--- config.mk ---
export PLATFORM = asap7
export DESIGN_NAME = vga_decoder
export DESIGN_NICKNAME = d
export VERILOG_FILES = /design/src/rtl/vga_decoder.sv
export SDC_FILE = /design/constraint.sdc
export NUM_CORES = 1
export LEC_CHECK = 0
export ABC_AREA = 1
export ABC_CLOCK_PERIOD_IN_PS = 460
export BUFFER_PORTS_ARGS = -buffer_cell BUFx2_ASAP7_75t_R
export CORE_UTILIZATION = 35
export CORNER = BC
export DETAILED_ROUTE_END_ITERATION = 10
export GPL_ROUTABILITY_DRIVEN = 1
export SLEW_MARGIN = 10
export SYNTH_ARGS = -nofsm -noshare
export SYNTH_HDL_FRONTEND = slang
export SYNTH_SLANG_ARGS = --single-unit
export TNS_END_PERCENT = 10
--- constraint.sdc ---
# times in ps, capacitances in fF
create_clock -name clk25 -period 460 [get_ports clk25]
set_input_delay 92 -clock clk25 [delete_from_list [all_inputs] [get_ports clk25]]
set_output_delay 92 -clock clk25 [all_outputs]
set_load 2 [all_outputs]
--- src/rtl/vga_decoder.sv ---
// vga_decoder: recovers pixel coordinates and colour from a VGA stream in the
// clk25 domain. It also checks sync timing against the configured mode and
// reports lock and sticky timing errors.
//
// Ports
//   clk25, rst            pixel clock, synchronous active-high reset
//   hsync, vsync          active-low syncs, synchronous to clk25
//   red, green, blue      4-bit colour inputs
//   err_clr               one-cycle pulse, clears the sticky error flags
//   px_x, px_y, px_color  coordinates and {r,g,b} of the qualified pixel
//   px_valid              pixel qualifier, one per visible cycle while locked
//   frame_start           pulse with pixel (0,0) of each locked frame
//   locked                timing lock
//   err_*                 sticky timing error flags
//   frame_count           completed locked frames (wraps)
//   frame_crc, crc_valid  only when VGA_DECODER_CRC_EN is defined: CRC-16-CCITT
//                         of each locked frame, with a one-cycle strobe
//
// Optional feature macro: VGA_DECODER_CRC_EN
//
// Position convention: hpos is the column position of the current cycle,
// where the hsync-fall cycle is position 0. hcnt holds the previous cycle's
// hpos, so "previous hcnt + 1" at a fall is the line period in clocks.

module vga_decoder #(
  parameter int WIDTH       = 640,
  parameter int HEIGHT      = 480,
  parameter int HSP         = 96,
  parameter int HBP         = 48,
  parameter int HFP         = 16,
  parameter int VSP         = 2,
  parameter int VBP         = 29,
  parameter int VFP         = 10,
  parameter int PIXEL_DELAY = 1,
  parameter int INT_WIDTH   = 16
) (
  input  logic                 clk25,
  input  logic                 rst,
  input  logic                 hsync,
  input  logic                 vsync,
  input  logic [3:0]           red,
  input  logic [3:0]           green,
  input  logic [3:0]           blue,
  input  logic                 err_clr,
  output logic [INT_WIDTH-1:0] px_x,
  output logic [INT_WIDTH-1:0] px_y,
  output logic [11:0]          px_color,
  output logic                 px_valid,
  output logic                 frame_start,
  output logic                 locked,
  output logic                 err_hpulse,
  output logic                 err_hperiod,
  output logic                 err_vpulse,
  output logic                 err_vperiod,
  output logic [31:0]          frame_count
`ifdef VGA_DECODER_CRC_EN
  ,
  output logic [15:0]          frame_crc,
  output logic                 crc_valid
`endif
);

  localparam int H_TOTAL = WIDTH + HSP + HBP + HFP;
  localparam int V_TOTAL = HEIGHT + VSP + VBP + VFP;

  localparam logic [INT_WIDTH-1:0] ONE       = INT_WIDTH'(1);
  localparam logic [INT_WIDTH-1:0] HSP_C     = INT_WIDTH'(HSP);
  localparam logic [INT_WIDTH-1:0] VSP_C     = INT_WIDTH'(VSP);
  localparam logic [INT_WIDTH-1:0] H_TOTAL_C = INT_WIDTH'(H_TOTAL);
  localparam logic [INT_WIDTH-1:0] V_TOTAL_C = INT_WIDTH'(V_TOTAL);
  localparam logic [INT_WIDTH-1:0] H_MAX_C   = INT_WIDTH'(2 * H_TOTAL);
  localparam logic [INT_WIDTH-1:0] X0_C      = INT_WIDTH'(HSP + HBP + PIXEL_DELAY);
  localparam logic [INT_WIDTH-1:0] X_END_C   = INT_WIDTH'(HSP + HBP + PIXEL_DELAY + WIDTH);
  localparam logic [INT_WIDTH-1:0] Y0_C      = INT_WIDTH'(VSP + VBP);
  localparam logic [INT_WIDTH-1:0] Y_END_C   = INT_WIDTH'(VSP + VBP + HEIGHT);

  typedef enum logic [1:0] {UNLOCKED, ACQUIRE, LOCKED} state_t;

  state_t               state;
  logic                 hsync_q, vsync_q;
  logic [INT_WIDTH-1:0] hcnt, vcnt;
  logic                 hskip;     // skip the period check on the first hsync fall
  logic                 acq_fail;  // a check failed since entering ACQUIRE

  logic                 hfall, hrise, vfall, vrise;
  logic [INT_WIDTH-1:0] hpos, vpos, cx, cy;
  logic                 chk_on, e_hpulse, e_hperiod, e_vpulse, e_vperiod, fail;
  logic                 samp, fc_inc;

  always_comb begin
    hfall = hsync_q & ~hsync;
    hrise = ~hsync_q & hsync;
    vfall = vsync_q & ~vsync;
    vrise = ~vsync_q & vsync;

    hpos = hfall ? '0 : ((hcnt == H_MAX_C) ? hcnt : hcnt + ONE);
    // vsync fall wins over a coincident hsync fall
    vpos = vfall ? '0 : (hfall ? vcnt + ONE : vcnt);

    chk_on    = (state != UNLOCKED);
    e_hpulse  = chk_on & hrise & (hpos != HSP_C);
    // hpos can only hit the saturation value on the cycle it first gets there
    e_hperiod = chk_on & ((hfall & ~hskip & (hcnt + ONE != H_TOTAL_C)) |
                          ((hpos == H_MAX_C) & (hcnt != H_MAX_C)));
    e_vpulse  = chk_on & vrise & (vpos != VSP_C);
    e_vperiod = chk_on & vfall & (vcnt + ONE != V_TOTAL_C);
    fail      = e_hpulse | e_hperiod | e_vpulse | e_vperiod;

    cx = hpos - X0_C;
    cy = vpos - Y0_C;
    // A failing edge drops the pixel in the same cycle so px_valid is low
    // together with locked.
    samp = (state == LOCKED) & ~fail &
           (hpos >= X0_C) & (hpos < X_END_C) &
           (vpos >= Y0_C) & (vpos < Y_END_C);
    fc_inc = vfall & (state == LOCKED) & ~fail;
  end

  always_ff @(posedge clk25) begin
    if (rst) begin
      state       <= UNLOCKED;
      hsync_q     <= 1'b1;
      vsync_q     <= 1'b1;
      hcnt        <= '0;
      vcnt        <= '0;
      hskip       <= 1'b0;
      acq_fail    <= 1'b0;
      locked      <= 1'b0;
      px_x        <= '0;
      px_y        <= '0;
      px_color    <= '0;
      px_valid    <= 1'b0;
      frame_start <= 1'b0;
      err_hpulse  <= 1'b0;
      err_hperiod <= 1'b0;
      err_vpulse  <= 1'b0;
      err_vperiod <= 1'b0;
      frame_count <= '0;
    end else begin
      hsync_q <= hsync;
      vsync_q <= vsync;
      hcnt    <= hpos;
      vcnt    <= vpos;

      px_valid    <= samp;
      frame_start <= samp & (cx == '0) & (cy == '0);
      if (samp) begin
        px_x     <= cx;
        px_y     <= cy;
        px_color <= {red, green, blue};
      end

      // a new error in the clearing cycle still sets the flag
      err_hpulse  <= (err_hpulse  & ~err_clr) | e_hpulse;
      err_hperiod <= (err_hperiod & ~err_clr) | e_hperiod;
      err_vpulse  <= (err_vpulse  & ~err_clr) | e_vpulse;
      err_vperiod <= (err_vperiod & ~err_clr) | e_vperiod;

      if (fc_inc) frame_count <= frame_count + 32'd1;

      case (state)
        UNLOCKED: begin
          locked <= 1'b0;
          if (vfall) begin
            state    <= ACQUIRE;
            hskip    <= 1'b1;
            acq_fail <= 1'b0;
          end
        end
        ACQUIRE: begin
          if (vfall) begin
            if (!acq_fail && !fail) begin
              state  <= LOCKED;
              locked <= 1'b1;
              hskip  <= 1'b0;
            end else begin
              // restart the measurement window from this vsync fall
              hskip    <= 1'b1;
              acq_fail <= 1'b0;
            end
          end else begin
            if (fail)  acq_fail <= 1'b1;
            if (hfall) hskip    <= 1'b0;
          end
        end
        LOCKED: begin
          if (fail) begin
            state  <= UNLOCKED;
            locked <= 1'b0;
          end
        end
        default: begin
          state  <= UNLOCKED;
          locked <= 1'b0;
        end
      endcase
    end
  end

`ifdef VGA_DECODER_CRC_EN
  // CRC-16-CCITT (0x1021), MSB first, over one 16-bit word
  function automatic logic [15:0] crc16_word(input logic [15:0] c, input logic [15:0] d);
    logic [15:0] r;
    r = c;
    for (int i = 15; i >= 0; i--) begin
      if (r[15] ^ d[i]) r = {r[14:0], 1'b0} ^ 16'h1021;
      else              r = {r[14:0], 1'b0};
    end
    return r;
  endfunction

  logic [15:0] crc;

  // Runs on the registered pixel stream, so the frame's last pixel is
  // folded in long before the frame-ending vsync fall latches it.
  always_ff @(posedge clk25) begin
    if (rst) begin
      crc       <= 16'hFFFF;
      frame_crc <= '0;
      crc_valid <= 1'b0;
    end else begin
      crc_valid <= fc_inc;
      if (fc_inc) frame_crc <= crc;
      if (!locked)
        crc <= 16'hFFFF;
      else if (px_valid)
        crc <= crc16_word(frame_start ? 16'hFFFF : crc, {4'h0, px_color});
    end
  end
`endif

endmodule

--- asap7_excerpts/config.mk ---
# Some lines of asap7/config.mk
# The design's config.mk overrides what is set with ?=.
export DONT_USE_CELLS          = *x1p*_ASAP7* *xp*_ASAP7*
export DONT_USE_CELLS          += SDF* ICG*
export MIN_ROUTING_LAYER       ?= M2
export MIN_CLK_ROUTING_LAYER   ?= M4
export MAX_ROUTING_LAYER       ?= M7
--- asap7_excerpts/tech.lef ---
# Some lines of asap7/lef/asap7_tech_1x_201209.lef
LAYER M1
  TYPE ROUTING ;
  DIRECTION VERTICAL ;
  PITCH 0.036 ;
  WIDTH 0.018 ;
END M1
LAYER M2
  TYPE ROUTING ;
  DIRECTION HORIZONTAL ;
  WIDTH 0.018 ;
  PITCH 0.045 0.036 ;
END M2
LAYER M3
  TYPE ROUTING ;
  DIRECTION VERTICAL ;
  PITCH 0.036 ;
  WIDTH 0.018 ;
END M3
LAYER M4
  TYPE ROUTING ;
  DIRECTION HORIZONTAL ;
  PITCH 0.048 ;
  WIDTH 0.024 ;
END M4
LAYER M5
  TYPE ROUTING ;
  DIRECTION VERTICAL ;
  PITCH 0.048 ;
  WIDTH 0.024 ;
END M5
LAYER M6
  TYPE ROUTING ;
  DIRECTION HORIZONTAL ;
  PITCH 0.064 ;
  WIDTH 0.032 ;
END M6
LAYER M7
  TYPE ROUTING ;
  DIRECTION VERTICAL ;
  PITCH 0.064 ;
  WIDTH 0.032 ;
  TYPE ROUTING ;
  DIRECTION VERTICAL ;
END M7
# Some lines of asap7/lef/asap7sc7p5t_28_R_1x_220121a.lef
SITE asap7sc7p5t
  CLASS CORE ;
  SIZE 0.054 BY 0.270 ;
END asap7sc7p5t
--- asap7_excerpts/setRC.tcl ---
# Some lines of asap7/setRC.tcl
# Resistance in kohm and capacitance in fF, per um of wire. Final timing uses extracted values instead.
set_layer_rc -layer M2 -resistance 4.62311E-02 -capacitance 1.84542E-01
set_layer_rc -layer M3 -resistance 3.63251E-02 -capacitance 1.53955E-01
set_layer_rc -layer M4 -resistance 2.03083E-02 -capacitance 1.89434E-01
set_layer_rc -layer M5 -resistance 1.93005E-02 -capacitance 1.71593E-01
set_layer_rc -layer M6 -resistance 1.18619E-02 -capacitance 1.76146E-01
set_layer_rc -layer M7 -resistance 1.25311E-02 -capacitance 1.47030E-01
set_wire_rc -signal -resistance 3.23151E-02 -capacitance 1.73323E-01
set_wire_rc -clock -resistance 5.13971E-02 -capacitance 1.44549E-01
--- asap7_excerpts/cells.lib ---
/* An excerpt, not the whole library; the values are those that the flow read. It holds, for a
   selection of cell families, the type with the most total area after synthesis of the first run.
   Some cells of the worst setup path after synthesis of the first run are included. Some of that
   path's arcs have their delay table, in full. Further tables are examples, with their first few
   index points only. All files have the units and conditions of the first. Everything else is left
   out. */
/* asap7/lib/NLDM/asap7sc7p5t_AO_RVT_FF_nldm_211120.lib.gz */
library (asap7sc7p5t_AO_RVT_FF_nldm_211120) {
  delay_model : table_lookup;
  capacitive_load_unit (1,ff);
  leakage_power_unit : "1pW";
  time_unit : "1ps";
  voltage_unit : "1V";
  input_threshold_pct_fall : 50;
  input_threshold_pct_rise : 50;
  nom_temperature : 0;
  nom_voltage : 0.77;
  output_threshold_pct_fall : 50;
  output_threshold_pct_rise : 50;
  slew_lower_threshold_pct_fall : 10;
  slew_lower_threshold_pct_rise : 10;
  slew_upper_threshold_pct_fall : 90;
  slew_upper_threshold_pct_rise : 90;
  operating_conditions (PVT_0P77V_0C) {
    process : 1;
    temperature : 0;
    voltage : 0.77;
  }
  lu_table_template (delay_template_7x7_x1) {
    variable_1 : input_net_transition;
    variable_2 : total_output_net_capacitance;
  }
  cell (AOI21x1_ASAP7_75t_R) {
    area : 0.11664;
    leakage_power () {
      value : 80.7926;
    }
    pin (Y) {
      direction : output;
      function : "(!A1 * !B) + (!A2 * !B)";
      max_capacitance : 23.04;
      timing () {
        related_pin : "A2";
        timing_sense : negative_unate;
        timing_type : combinational;
        cell_fall (delay_template_7x7_x1) {
          index_1 ("5, 10, 20, 40, 80, 160, 320");
          index_2 ("0.36, 0.72, 1.44, 2.88, 5.76, 11.52, 23.04");
          values ( \
            "5.28739, 6.04325, 7.53782, 10.4532, 16.2292, 27.7124, 50.6482", \
            "6.09042, 6.92913, 8.51255, 11.4528, 17.2284, 28.7081, 51.6415", \
            "7.27869, 8.257, 10.0469, 13.3079, 19.2672, 30.7599, 53.7138", \
            "8.80713, 10.0276, 12.2812, 16.0728, 22.8223, 34.6304, 57.8211", \
            "10.6259, 12.1806, 15.0858, 19.9442, 28.0086, 41.7777, 65.9898", \
            "12.4408, 14.5163, 18.3379, 24.6605, 35.0639, 52.0002, 79.5006", \
            "13.6855, 16.3585, 21.3921, 29.8121, 43.5337, 65.3478, 99.3846" \
          );
        }
      }
    }
    pin (A1) {
      direction : input;
      capacitance : 1.23979;
    }
    pin (A2) {
      direction : input;
      capacitance : 1.08977;
    }
    pin (B) {
      direction : input;
      capacitance : 1.24162;
    }
  }
}
/* asap7/lib/NLDM/asap7sc7p5t_SIMPLE_RVT_FF_nldm_211120.lib.gz */
library (asap7sc7p5t_SIMPLE_RVT_FF_nldm_250407) {
  lu_table_template (delay_template_7x7) {
    variable_1 : input_net_transition;
    variable_2 : total_output_net_capacitance;
  }
  cell (NAND2x1_ASAP7_75t_R) {
    area : 0.08748;
    cell_leakage_power : 73.0228;
    leakage_power () {
      value : 73.0228;
    }
    pin (Y) {
      direction : output;
      function : "(!A) + (!B)";
      max_capacitance : 46.08;
      timing () {
        related_pin : "B";
        timing_sense : negative_unate;
        timing_type : combinational;
        cell_rise (delay_template_7x7) {
          index_1 ("5, 10, 20, 40, 80, 160, 320");
          index_2 ("0.72, 1.44, 2.88, 5.76, 11.52, 23.04, 46.08");
          values ( \
            "6.22961, 8.31209, 12.2772, 19.9626, 35.14, 65.3641, 125.764", \
            "7.80387, 9.91639, 13.8902, 21.6295, 36.8554, 67.1283, 127.512", \
            "10.0462, 12.84, 17.2648, 25.0184, 40.2995, 70.6058, 131.058", \
            "13.3297, 16.99, 22.7989, 31.8865, 47.2529, 77.6117, 138.115", \
            "18.2496, 23.0692, 30.6842, 42.7136, 61.0688, 91.7357, 152.261", \
            "25.8527, 32.0535, 42.1948, 58.0262, 82.2779, 119.461, 180.477", \
            "38.1517, 46.3585, 59.5284, 80.5217, 112.785, 161.697, 236.168" \
          );
        }
      }
    }
    pin (A) {
      direction : input;
      capacitance : 1.07898;
    }
    pin (B) {
      direction : input;
      capacitance : 1.08055;
    }
  }
  cell (NOR2x1_ASAP7_75t_R) {
    area : 0.08748;
    cell_leakage_power : 45.8729;
    leakage_power () {
      value : 45.8729;
    }
    pin (Y) {
      direction : output;
      function : "(!A * !B)";
      max_capacitance : 46.08;
    }
    pin (A) {
      direction : input;
      capacitance : 1.08944;
    }
    pin (B) {
      direction : input;
      capacitance : 1.10419;
    }
  }
  cell (NOR3x1_ASAP7_75t_R) {
    area : 0.16038;
    pin (Y) {
      direction : output;
      function : "(!A * !B * !C)";
      max_capacitance : 46.08;
      timing () {
        related_pin : "B";
        timing_sense : negative_unate;
        timing_type : combinational;
        cell_fall (delay_template_7x7) {
          index_1 ("5, 10, 20, 40, 80, 160, 320");
          index_2 ("0.72, 1.44, 2.88, 5.76, 11.52, 23.04, 46.08");
          values ( \
            "8.40637, 10.2052, 13.6794, 20.475, 33.9215, 60.7056, 114.203", \
            "9.85096, 11.6699, 15.1826, 22.0241, 35.4982, 62.2836, 115.812", \
            "12.4117, 14.5672, 18.2707, 25.1415, 38.6709, 65.4916, 119.049", \
            "15.9457, 18.6904, 23.5015, 31.4062, 45.0915, 71.9408, 125.494", \
            "20.7883, 24.4235, 30.5755, 40.8467, 57.4381, 84.9124, 138.49", \
            "27.8126, 32.4058, 40.4233, 53.8723, 75.5262, 109.448, 164.545", \
            "38.0671, 43.9657, 54.4301, 71.7294, 100.177, 144.355, 213.124" \
          );
        }
      }
    }
    pin (A) {
      direction : input;
      capacitance : 1.43523;
    }
    pin (B) {
      direction : input;
      capacitance : 1.39649;
    }
    pin (C) {
      direction : input;
      capacitance : 1.3572;
    }
  }
}
/* asap7/lib/NLDM/asap7sc7p5t_SEQ_RVT_FF_nldm_220123.lib */
library (asap7sc7p5t_SEQ_RVT_FF_nldm_220123) {
  power_lut_template (passive_power_template_7x1) {
    variable_1 : input_transition_time;
  }
  cell (DFFHQNx1_ASAP7_75t_R) {
    area : 0.2916;
    leakage_power () {
      value : 150.698;
    }
    pin (QN) {
      direction : output;
      function : "IQN";
      max_capacitance : 46.08;
    }
    pin (CLK) {
      direction : input;
      capacitance : 0.52201;
      internal_power () {
        when : "(!D * !QN)";
        fall_power (passive_power_template_7x1) {
          index_1 ("5, 10, 20");
          values ( \
            "0.729938, 0.724046, 0.718802" \
          );
        }
      }
    }
    pin (D) {
      direction : input;
      capacitance : 0.62135;
    }
    ff (IQN,IQNN) {
      clocked_on : "CLK";
      next_state : "!D";
    }
  }
}
== Use of the excerpt's cells after synthesis of the first run ==
{| class="wikitable"
|+ Cells by type
! cell type !! count !! area of all instances (µm²)
|-
| DFFHQNx1 || 121 || 35.284
|-
| NAND2x1 || 173 || 15.134
|-
| NOR2x1 || 135 || 11.810
|-
| AOI21x1 || 89 || 10.381
|-
| NOR3x1 || 11 || 1.764
|-
| other types (24) || 526 || 49.324
|-
| all cells || 1055 || 123.697
|}

== Cell delays on the worst setup path before layout of the first run ==
Ideal clock, no wire load.

* Path kind: input -> register
* Input arrival: 92.0 ps

{| class="wikitable"
|+ Arc by arc
! cell type !! arc !! edge in and out !! input transition (ps) !! fanout !! load (fF) !! arc delay (ps) !! output arrival (ps)
|-
| NOR2x1 || B to Y || rise to fall || 0.0 || 2 || 1.26 || 5.7 || 97.7
|-
| INVx1 || A to Y || fall to rise || 13.3 || 3 || 2.74 || 13.3 || 111.0
|-
| BUFx2 || A to Y || rise to rise || 19.1 || 10 || 7.38 || 25.4 || 136.4
|-
| BUFx3 || A to Y || rise to rise || 24.9 || 10 || 9.79 || 25.0 || 161.4
|-
| BUFx2 || A to Y || rise to rise || 22.8 || 10 || 10.73 || 30.7 || 192.2
|-
| OAI21x1 || A1 to Y || rise to fall || 34.7 || 3 || 3.23 || 15.6 || 207.8
|-
| NAND2x1 || A to Y || fall to rise || 21.5 || 2 || 1.73 || 15.9 || 223.7
|-
| NOR2x1 || B to Y || rise to fall || 18.4 || 2 || 2.16 || 13.1 || 236.7
|-
| NAND2x1 || B to Y || fall to rise || 16.5 || 1 || 1.08 || 10.5 || 247.3
|-
| OAI21x1 || A2 to Y || rise to fall || 13.4 || 3 || 3.44 || 13.3 || 260.6
|-
| INVx1 || A to Y || fall to rise || 20.6 || 2 || 1.96 || 13.3 || 273.9
|-
| NOR3x1 || B to Y || rise to fall || 16.7 || 3 || 4.40 || 20.9 || 294.8
|-
| NAND2x2 || B to Y || fall to rise || 34.8 || 9 || 11.05 || 29.6 || 324.4
|-
| NOR2x2 || B to Y || rise to fall || 41.1 || 5 || 6.15 || 20.9 || 345.3
|-
| BUFx6f || A to Y || fall to fall || 28.8 || 10 || 10.81 || 22.5 || 367.8
|-
| NAND2x1 || B to Y || fall to rise || 13.2 || 1 || 1.09 || 9.7 || 377.5
|-
| AOI21x1 || A2 to Y || rise to fall || 12.0 || 1 || 0.62 || 7.0 || 384.4
|}

* Arrival time: 384.4 ps
* Required time: 448.4 ps
* Setup slack: 64.0 ps

==> results of run 1 <==
[sequential cells by signal, indices dropped and copies added (netlist names), 2 cells and up]
register and flops:
px_x 16, state 2, vcnt 16, hcnt 16
px_color 12, frame_count 32, px_y 16
[logic make-up after synthesis]
group,after synthesis
AO/OA/AOI/OAI,179
XOR/XNOR,60
AND/OR/NAND/NOR,474
buffers and inverters,221
flip-flops,121
[synthesized netlist by cell type (all sizes together) (6+ instances only)]
library cell	count	area [sq um]
INV	179	7.844
NAND2	179	16.01
NOR2	140	12.54
DFFHQN	121	35.28
AOI21	89	10.38
OAI21	60	6.998
XOR2	54	8.661
NAND3	50	8.019
BUF	42	3.470
AND3	37	3.237
AND2	35	3.062
AO21	20	1.750
NOR3	13	2.347
AND4	10	1.021
OA21	8	0.8165
XNOR2	6	0.9623
[cell type report]
type	instances	area, sq um
Clock inverter	2	0.1750
Clock buffer	28	5.555
Timing Repair Buffer	118	9.229
Multi-Input combinational cell	713	77.10
Tap cell	138	4.024
Inverter	179	7.844
Sequential cell	121	35.28
Fill cell	1738	209.9
[power by group through the flow]
stage	clock network [uW]	registers, uW	logic [uW]
4_1_cts	519	426	231
3_5_place_dp	0	438	231
2_1_floorplan	0	436	203
5_1_grt	533	426	241
6_report	512	426	230
3_3_place_gp	0	438	231
[cell usage in the layout, fill, tap and decap left out]
cell type,n
AND2x2,35
AND3x1,37
AND4x1,10
AND5x1,1
AO21x1,20
AO221x1,1
AOI211x1,1
AOI21x1,89
BUFx10,16
BUFx12,3
BUFx2,101
BUFx24,2
BUFx3,13
BUFx4,1
BUFx4f,4
BUFx6f,6
DFFHQNx1,121
INVx1,178
INVx2,1
INVx3,1
INVx5,1
NAND2x1,173
NAND2x2,6
NAND3x1,50
NOR2x1,135
NOR2x2,5
NOR3x1,11
NOR3x2,2
OA21x2,8
OAI21x1,60
OR2x2,4
OR3x1,1
OR4x1,3
OR5x1,1
XNOR2x2,6
XOR2x2,54
[metrics by stage]
step	util	setup slack, ps
2_1_floorplan	-	63.95
3_3_place_gp	0.3824	12.16
3_5_place_dp	0.3824	14.17
4_1_cts	0.3988	39.05
5_1_grt	0.3988	17.05
6_report	0.3988	36.94
[worst paths after layout]
path	startpoint	endpoint	slack [ps]	depth (start not counted)
worst max register to register	hcnt[0]	frame_start	37	16
worst max-delay path	hcnt[0]	frame_start	37	16
worst min register to register	px_y[15]	px_y[15]	42	2
worst min-delay path	px_y[15]	px_y[15]	42	2
[per-layer routing]
metal,vias to the layer above,track usage
M7,-,0
M3,274,0.1359
M1,3456,-
M5,0,0.01759
M2,4440,0.1698
M4,75,0.02165
M6,0,0
[worst register-to-register path, stage delays in order (launching register included)]
cell and delay (ps):
DFFHQNx1 54, NOR2x2 25, NAND2x2 34, NOR2x2 25, NAND2x2 23, NOR2x2 14, INVx2 7, NAND2x1 12
AOI21x1 12, NOR2x1 23, NAND2x1 17, OAI21x1 13, NAND3x1 25, NOR3x2 33, BUFx3 44, NAND3x1 42
NOR3x1 19
==> results.json, run 1 <==
{
  "status": "complete, no violations",
  "ys.flop_type": "DFFHQNx1",
  "place_area_sq_um": 133.5,
  "dr_wl_m4_microns": 154,
  "start_util": 0.3543,
  "slew_violations": 0,
  "drc_errors": 0,
  "drive_above_1_share": 0.2317,
  "synth_compound_area_frac": 0.1638,
  "totalWireLength_microns": 2458,
  "ys_seq_elements": 121,
  "post_drt_via_cell_ratio": 6.347,
  "vdd_drop_max_v": 0.002592,
  "hold_class": "flop to flop",
  "totalPowerFinal_uw": 1167,
  "synth_comb_area_leader": "simple AND/OR/NAND/NOR gates",
  "wl_m3_microns": 1146,
  "cp.required_ps": 521,
  "hold_viol": 0,
  "arrival_ps": 484,
  "fin_crit_sh": 0.9197,
  "gr-usage-all-layers": 0.07085,
  "cp_max_fo": 18,
  "syn_area_per_cell_sq_um": 0.1172,
  "area_growth_pct": 12.54,
  "pwr-share-clk": 0.438,
  "critical-path-top-delay-family": "simple AND/OR/NAND/NOR gates",
  "syn_nets": 1072,
  "setup.worst_path.class": "flop to flop",
  "seq_power_share": 0.365,
  "p_sw_uw": 344.2,
  "dieArea_sq_um": 432.6,
  "antenna_left": 0,
  "fp.dieW_microns": 20.80,
  "comb_power_share": 0.197,
  "rows": 69,
  "clk_pin_slew_ps": 11,
  "crit_path_top_delay_cell": "DFFHQNx1",
  "htreeDepth": 4,
  "cap_violations": 0,
  "cts_inserted_buffers": 17,
  "ctsResizeCount": 0,
  "vias": 8245,
  "synthCells": 1055,
  "insertion_delay_ps": 64,
  "fp.coreArea_sq_um": 349.1,
  "whs_ps": 41.72,
  "worst_pin_slew_ps": 127.6,
  "clock_skew_ps": 5.443,
  "yosysSeqAreaShare": 0.2852,
  "final_area_sq_um": 139.2,
  "cp.buffers_inverters": 2,
  "p_leak_uw": 0.08950,
  "io-pin-count": 100,
  "grt_pass1_vias": 7762,
  "gp_congestion": 0.5715,
  "switching_share": 0.2950,
  "p_per_area_nw_per_um2": 8381,
  "critPathLaunchType": "flop",
  "max-clock-path-buffers": 2,
  "cts.sinks": 121,
  "hpwl_microns": 1899,
  "rsz0062_at_grt": "false",
  "path_common_cell": "NOR2x2",
  "setup_viol": 0,
  "cp_cell_sequence": "NOR2x2 > NAND2x2 > NOR2x2 > NAND2x2 > NOR2x2 > INVx2 > NAND2x1 > AOI21x1 > NOR2x1 > NAND2x1 > OAI21x1 > NAND3x1 > NOR3x2 > BUFx3 > NAND3x1 > NOR3x1",
  "synth_xor_area_frac": 0.07779,
  "yosys.area_share.simple": 0.3817,
  "highest_layer": "M5",
  "synthAdderAreaFrac": 0,
  "io_buffers": 99,
  "grt_pass1_wl_microns": 3930,
  "drt-wirelength-per-cell_microns": 1.892,
  "layout.cells.non_filler": 1299,
  "critPathCaptureType": "flop",
  "syn_area_sq_um": 123.7,
  "setup_tns_ps": 0,
  "min_period_ps": 423.1,
  "cts_tree": "built",
  "antenna_cells": 0,
  "drtPass1Iterations": 3,
  "cts_root_buf": "BUFx4",
  "fmax_mhz": 2364,
  "slew_headroom": 0.6011,
  "nNetsFinal": 1167,
  "ctsHoldBuffers": 0,
  "dr.first_iter.drc_count": 132,
  "critical_path.max_stage_delay_ps": 54,
  "synth_cell_types": 29,
  "synth_async_sr_flop_share": 0,
  "grt.overflow.total": 0,
  "dp_cells": 1269,
  "intPower_uw": 822.4,
  "wl_m2_microns": 1087,
  "die_h_microns": 20.80,
  "grt_max_degree": 43,
  "yosys_warnings": 1,
  "cts_post_setup_buffers_inserted": 0
}
No activity file was read; power rests on OpenSTA's default activity.
==> run 2, diff against run 1 <==
Settings changed: SETUP_SLACK_MARGIN set to 40.0.
==> run 2 against run 1 <==
  * Non-clock buffer count rose by 3
  * Critical endpoint is now px_y[6]
  * Largest cell class unchanged
  * Core utilization rose by 0.13 points
  * Final cell count rose by 0.31%
==> results.json, run 2 (synthesis gave the netlist of run 1 again) <==
{
  "dp_cells": 1269,
  "cts_root_buf": "BUFx4",
  "insertion_delay_ps": 64,
  "fp.coreArea_sq_um": 349.1,
  "post_drt_via_cell_ratio": 6.368,
  "setup_tns_ps": 0,
  "clk_pin_slew_ps": 11,
  "grt_pass1_vias": 7763,
  "cap_violations": 0,
  "slew_headroom": 0.5884,
  "cp_max_fo": 26,
  "crit_path_end": "px_y[6]",
  "r2r_start": "hcnt[0]",
  "p_sw_uw": 345.4,
  "io_buffers": 99,
  "fp.dieW_microns": 20.80,
  "slew_violations": 0,
  "hold_class": "flop to flop",
  "cp.buffers_inverters": 2,
  "worstSetupStartpoint": "hcnt[0]",
  "r2r_setup_slack_ps": 49,
  "drive_above_1_share": 0.2335,
  "antenna_left": 0,
  "min_from": "px_y[15]",
  "status": "complete, no violations",
  "totalWireLength_microns": 2475,
  "die_h_microns": 20.80,
  "cp_cell_sequence": "NOR2x2 > NAND2x2 > NOR2x2 > NAND2x2 > NOR2x2 > INVx2 > NAND2x1 > AOI21x1 > NOR2x1 > NAND2x1 > OAI21x1 > NAND2x1 > NOR3x1 > NAND2x2 > BUFx3 > OAI21x1 > AOI21x1",
  "path_depth": 17,
  "hold_viol": 0,
  "antenna_cells": 0,
  "setup_viol": 0,
  "largest_reg_flops": 32,
  "switching_share": 0.2946,
  "comb_power_share": 0.201,
  "dr.first_iter.drc_count": 134,
  "dieArea_sq_um": 432.6,
  "io-pin-count": 100,
  "grt_max_degree": 43,
  "rows": 69,
  "pwr-share-clk": 0.436,
  "critical_path.max_stage_delay_ps": 53,
  "fin_crit_sh": 0.8939,
  "grt_pass1_wl_microns": 3933,
  "totalPowerFinal_uw": 1172,
  "fin_util": 0.4000,
  "p_per_area_nw_per_um2": 8395,
  "crit_path_top_delay_cell": "DFFHQNx1",
  "hold_depth": 2,
  "whs_ps": 41.87,
  "seq_power_share": 0.363,
  "grt.overflow.total": 0,
  "nNetsFinal": 1171,
  "gr-usage-all-layers": 0.07093,
  "area_growth_pct": 12.89,
  "gp_congestion": 0.5715,
  "drc_errors": 0,
  "drt-wirelength-per-cell_microns": 1.899,
  "clock_skew_ps": 5.747,
  "cts_tree": "built",
  "critPathLaunchType": "flop",
  "layout.cells.non_filler": 1303,
  "hpwl_microns": 1899,
  "arrival_ps": 460,
  "vias": 8298,
  "setup.worst_path.class": "flop to flop",
  "start_util": 0.3543,
  "largest_register": "frame_count",
  "cp.required_ps": 509,
  "rsz0062_at_grt": "true",
  "fmax_mhz": 2432,
  "min_period_ps": 411.2,
  "final_common_cell": "INVx1",
  "p_leak_uw": 0.09003,
  "ff2ff_path_depth": 17,
  "vdd_drop_max_v": 0.002594,
  "critical-path-top-delay-family": "simple AND/OR/NAND/NOR gates",
  "critPathCaptureType": "flop",
  "cts_inserted_buffers": 17,
  "intPower_uw": 826.9,
  "drtPass1Iterations": 4,
  "cts.sinks": 121,
  "worst_pin_slew_ps": 131.7,
  "max-clock-path-buffers": 2,
  "r2r-end": "px_y[6]",
  "layout_common_cells": "INVx1, NAND2x1, NOR2x1",
  "htreeDepth": 4
}
==> run 2: cell count changes in the layout (fill, tap and decap cells not counted), sizes merged <==
cell,delta
NAND2,+1
BUF,+3
==> run 2: repair_timing <==
| action | in CTS | in global routing |
|---|---|---|
| cloned | 0 | 1 |
| setup endpoints to repair | 4 | 59 |
| resized for setup | 0 | 1 |
| hold buffers | 0 | 0 |
| setup buffers | 1 | 2 |
| pin swaps | 1 | 1 |
==> run 2: how the worst min path moves through the flow <==
stage / slack (ps) / to
after floorplan: 46 / hskip
after global placement: 41 / px_y[14]
after detailed placement: 41 / px_y[14]
after CTS: 42 / px_y[14]
after global routing: 43 / hsync_q
final: 42 / px_y[15]
==> run 2: worst min-delay path, cell delays in order, from the launching register on <==
cell	delay (ps)
DFFHQNx1	34
INVx1	7
AND3x1	12
==> run 2: power groups by stage <==
stage / combinational [uW] / clock [uW] / sequential [uW]
5_1_grt: 247 / 533 / 426
3_5_place_dp: 231 / 0 / 438
4_1_cts: 232 / 519 / 426
3_3_place_gp: 231 / 0 / 438
2_1_floorplan: 203 / 0 / 436
6_report: 236 / 511 / 425
==> run 2: per-stage QoR <==
step / cell area, sq um / setup WS, ps
after floorplan: 123.7 / 63.95
after global placement: 133.5 / 12.16
after detailed placement: 133.5 / 14.17
after CTS: 139.3 / 44.05
after global routing: 139.6 / 37.05
final: 139.6 / 48.80
==> run 2: layout make-up <==
cell class / instances / area, sq um
clock buffers: 28 / 5.555
clock inverters: 2 / 0.1750
fillers: 1742 / 209.4
inverters: 179 / 7.844
multi-input cells: 714 / 77.19
flip-flops and latches: 121 / 35.28
well taps: 138 / 4.024
repair buffers: 121 / 9.579
==> run 2: per-layer routing <==
layer  share of wire  wire, microns  GRT usage  vias to the layer above
M1                 -              -          -                     3465
M2              0.44           1086     0.1698                     4471
M3              0.47           1160     0.1363                      285
M4             0.065            160    0.02165                       77
M5             0.027             67    0.01759                        0
M6                 0              0          0                        0
M7                 0              0          0                        -
==> run 3, diff against run 2 <==
Settings changed: PLACE_DENSITY set to 0.59, TNS_END_PERCENT 10 to 50.
==> run 3 against run 2 <==
  * Core utilization decreased by 0.084 points
  * Clock power is 2% higher
  * Die area unchanged
  * Non-clock buffer count fell by 3
  * Final cell count down 0.23%
  * Clock skew is 0.47 ps lower
==> results.json, run 3 (synthesis gave the netlist of run 1 again) <==
{
  "p_sw_uw": 353.7,
  "whs_ps": 41.89,
  "cts_tree": "built",
  "cap_violations": 0,
  "setup.worst_path.class": "flop to flop",
  "arrival_ps": 454,
  "p_leak_uw": 0.08967,
  "grt_pass1_wl_microns": 3963,
  "hold_class": "flop to flop",
  "switching_share": 0.3006,
  "critPathLaunchType": "flop",
  "fillers": 1758,
  "layout_common_cells": "INVx1, NAND2x1, NOR2x1",
  "pwr-share-clk": 0.441,
  "m2_usage": 0.1724,
  "grt.overflow.total": 0,
  "min_period_ps": 405.8,
  "antenna_cells": 0,
  "hpwl_microns": 1917,
  "io_buffers": 99,
  "largest_register": "frame_count",
  "grt_max_degree": 29,
  "area_growth_pct": 12.66,
  "slew_headroom": 0.6059,
  "fp.dieW_microns": 20.80,
  "dr.first_iter.drc_count": 119,
  "io-pin-count": 100,
  "wl_m2_microns": 1106,
  "p_per_area_nw_per_um2": 8444,
  "critPathCaptureType": "flop",
  "grt_busiest_layer": "M2",
  "place_area_sq_um": 133.5,
  "clock_skew_ps": 5.274,
  "totalWireLength_microns": 2489,
  "rows": 69,
  "fin_ws_ps": 54.15,
  "global_route.usage.m3": 0.1365,
  "r2r_start": "hcnt[0]",
  "cts.sinks": 121,
  "fmax_mhz": 2464,
  "hold_viol": 0,
  "die_h_microns": 20.80,
  "drive_above_1_share": 0.2324,
  "intPower_uw": 822.9,
  "antenna_left": 0,
  "min_from": "px_x[10]",
  "clk_pin_slew_ps": 11,
  "fin_crit_sh": 0.8823,
  "layout.cells.non_filler": 1300,
  "max-clock-path-buffers": 2,
  "worst_pin_slew_ps": 126.1,
  "dp_cells": 1269,
  "vias": 8353,
  "worstSetupStartpoint": "hcnt[0]",
  "comb_power_share": 0.197,
  "rsz0062_at_grt": "false",
  "insertion_delay_ps": 64,
  "final_common_cell": "INVx1",
  "setup_viol": 0,
  "seq_power_share": 0.362,
  "grt_pass1_vias": 7766,
  "drtPass1Iterations": 4,
  "use_m4": 0.02021,
  "wl_m3_microns": 1165,
  "cts_root_buf": "BUFx4",
  "post_drt_via_cell_ratio": 6.425,
  "fp.coreArea_sq_um": 349.1,
  "gr-usage-all-layers": 0.07144,
  "cp.required_ps": 508,
  "htreeDepth": 4,
  "final_area_sq_um": 139.4,
  "start_util": 0.3543,
  "gp_congestion": 0.5564,
  "cts_inserted_buffers": 17,
  "nNetsFinal": 1167,
  "slew_violations": 0,
  "status": "complete, no violations",
  "dr_wl_m4_microns": 148,
  "vdd_drop_max_v": 0.003234,
  "dp_slack_ps": 25.94,
  "dieArea_sq_um": 432.6,
  "largest_reg_flops": 32,
  "ctsHoldBuffers": 0,
  "cp_max_fo": 26,
  "drc_errors": 0,
  "setup_tns_ps": 0,
  "drt-wirelength-per-cell_microns": 1.915
}
## run 3: per-stage QoR
stage | power (uW) | utilization
2_1_floorplan | 639.3 | -
5_1_grt | 1210 | 0.3992
4_1_cts | 1186 | 0.3992
6_report | 1177 | 0.3992
3_5_place_dp | 671.0 | 0.3824
3_3_place_gp | 671.0 | 0.3824
## run 3: layer usage
metal,vias to the layer above,part of all wire
M1,3457,-
M2,4524,0.44
M3,298,0.47
M4,74,0.059
M5,0,0.027
M6,0,0
M7,-,0
## run 3: final timing paths
path                   end  slack [ps]  depth (start not counted)
setup reg to reg   px_y[7]          54                         17
setup / recovery   px_y[7]          54                         17
hold / removal    px_x[10]          42                          2
hold reg to reg   px_x[10]          42                          2
## run 3: final cells by class
| cell class | instances | area (sq um) | share of cell area |
|---|---|---|---|
| flip-flops and latches | 121 | 35.28 | 0.2532 |
| repair buffers | 118 | 9.244 | 0.06633 |
| well taps | 138 | 4.024 | 0.02888 |
| inverters | 179 | 7.844 | 0.05629 |
| clock inverters | 6 | 0.5395 | 0.003871 |
| clock buffers | 25 | 5.322 | 0.03819 |
| multi-input cells | 713 | 77.10 | 0.5533 |
## run 3: timing repair
item / in CTS / in global routing
setup endpoints to repair: 0 / 3
setup buffers: 0 / 0
gates resized for setup: 0 / 1
endpoints found under the hold margin: 0 / 0
## run 3: worst max-delay path, cell delays in order (launching register included)
cell,delay [ps]
DFFHQNx1,54
NOR2x2,25
NAND2x2,34
NOR2x2,21
NAND2x2,22
NOR2x2,13
INVx2,7
NAND2x1,12
AOI21x1,12
NOR2x1,23
NAND2x1,15
OAI21x1,13
NAND2x1,17
NOR3x1,22
NAND2x2,17
BUFx4,42
OAI21x1,13
AOI21x1,9
## run 3: power by group through the flow
stage	Sequential (uW)	Combinational, uW	Clock [uW]
after floorplan	436	203	0
after global placement	438	233	0
after CTS	426	233	527
final	425	232	519
after detailed placement	438	233	0
after global routing	426	243	542
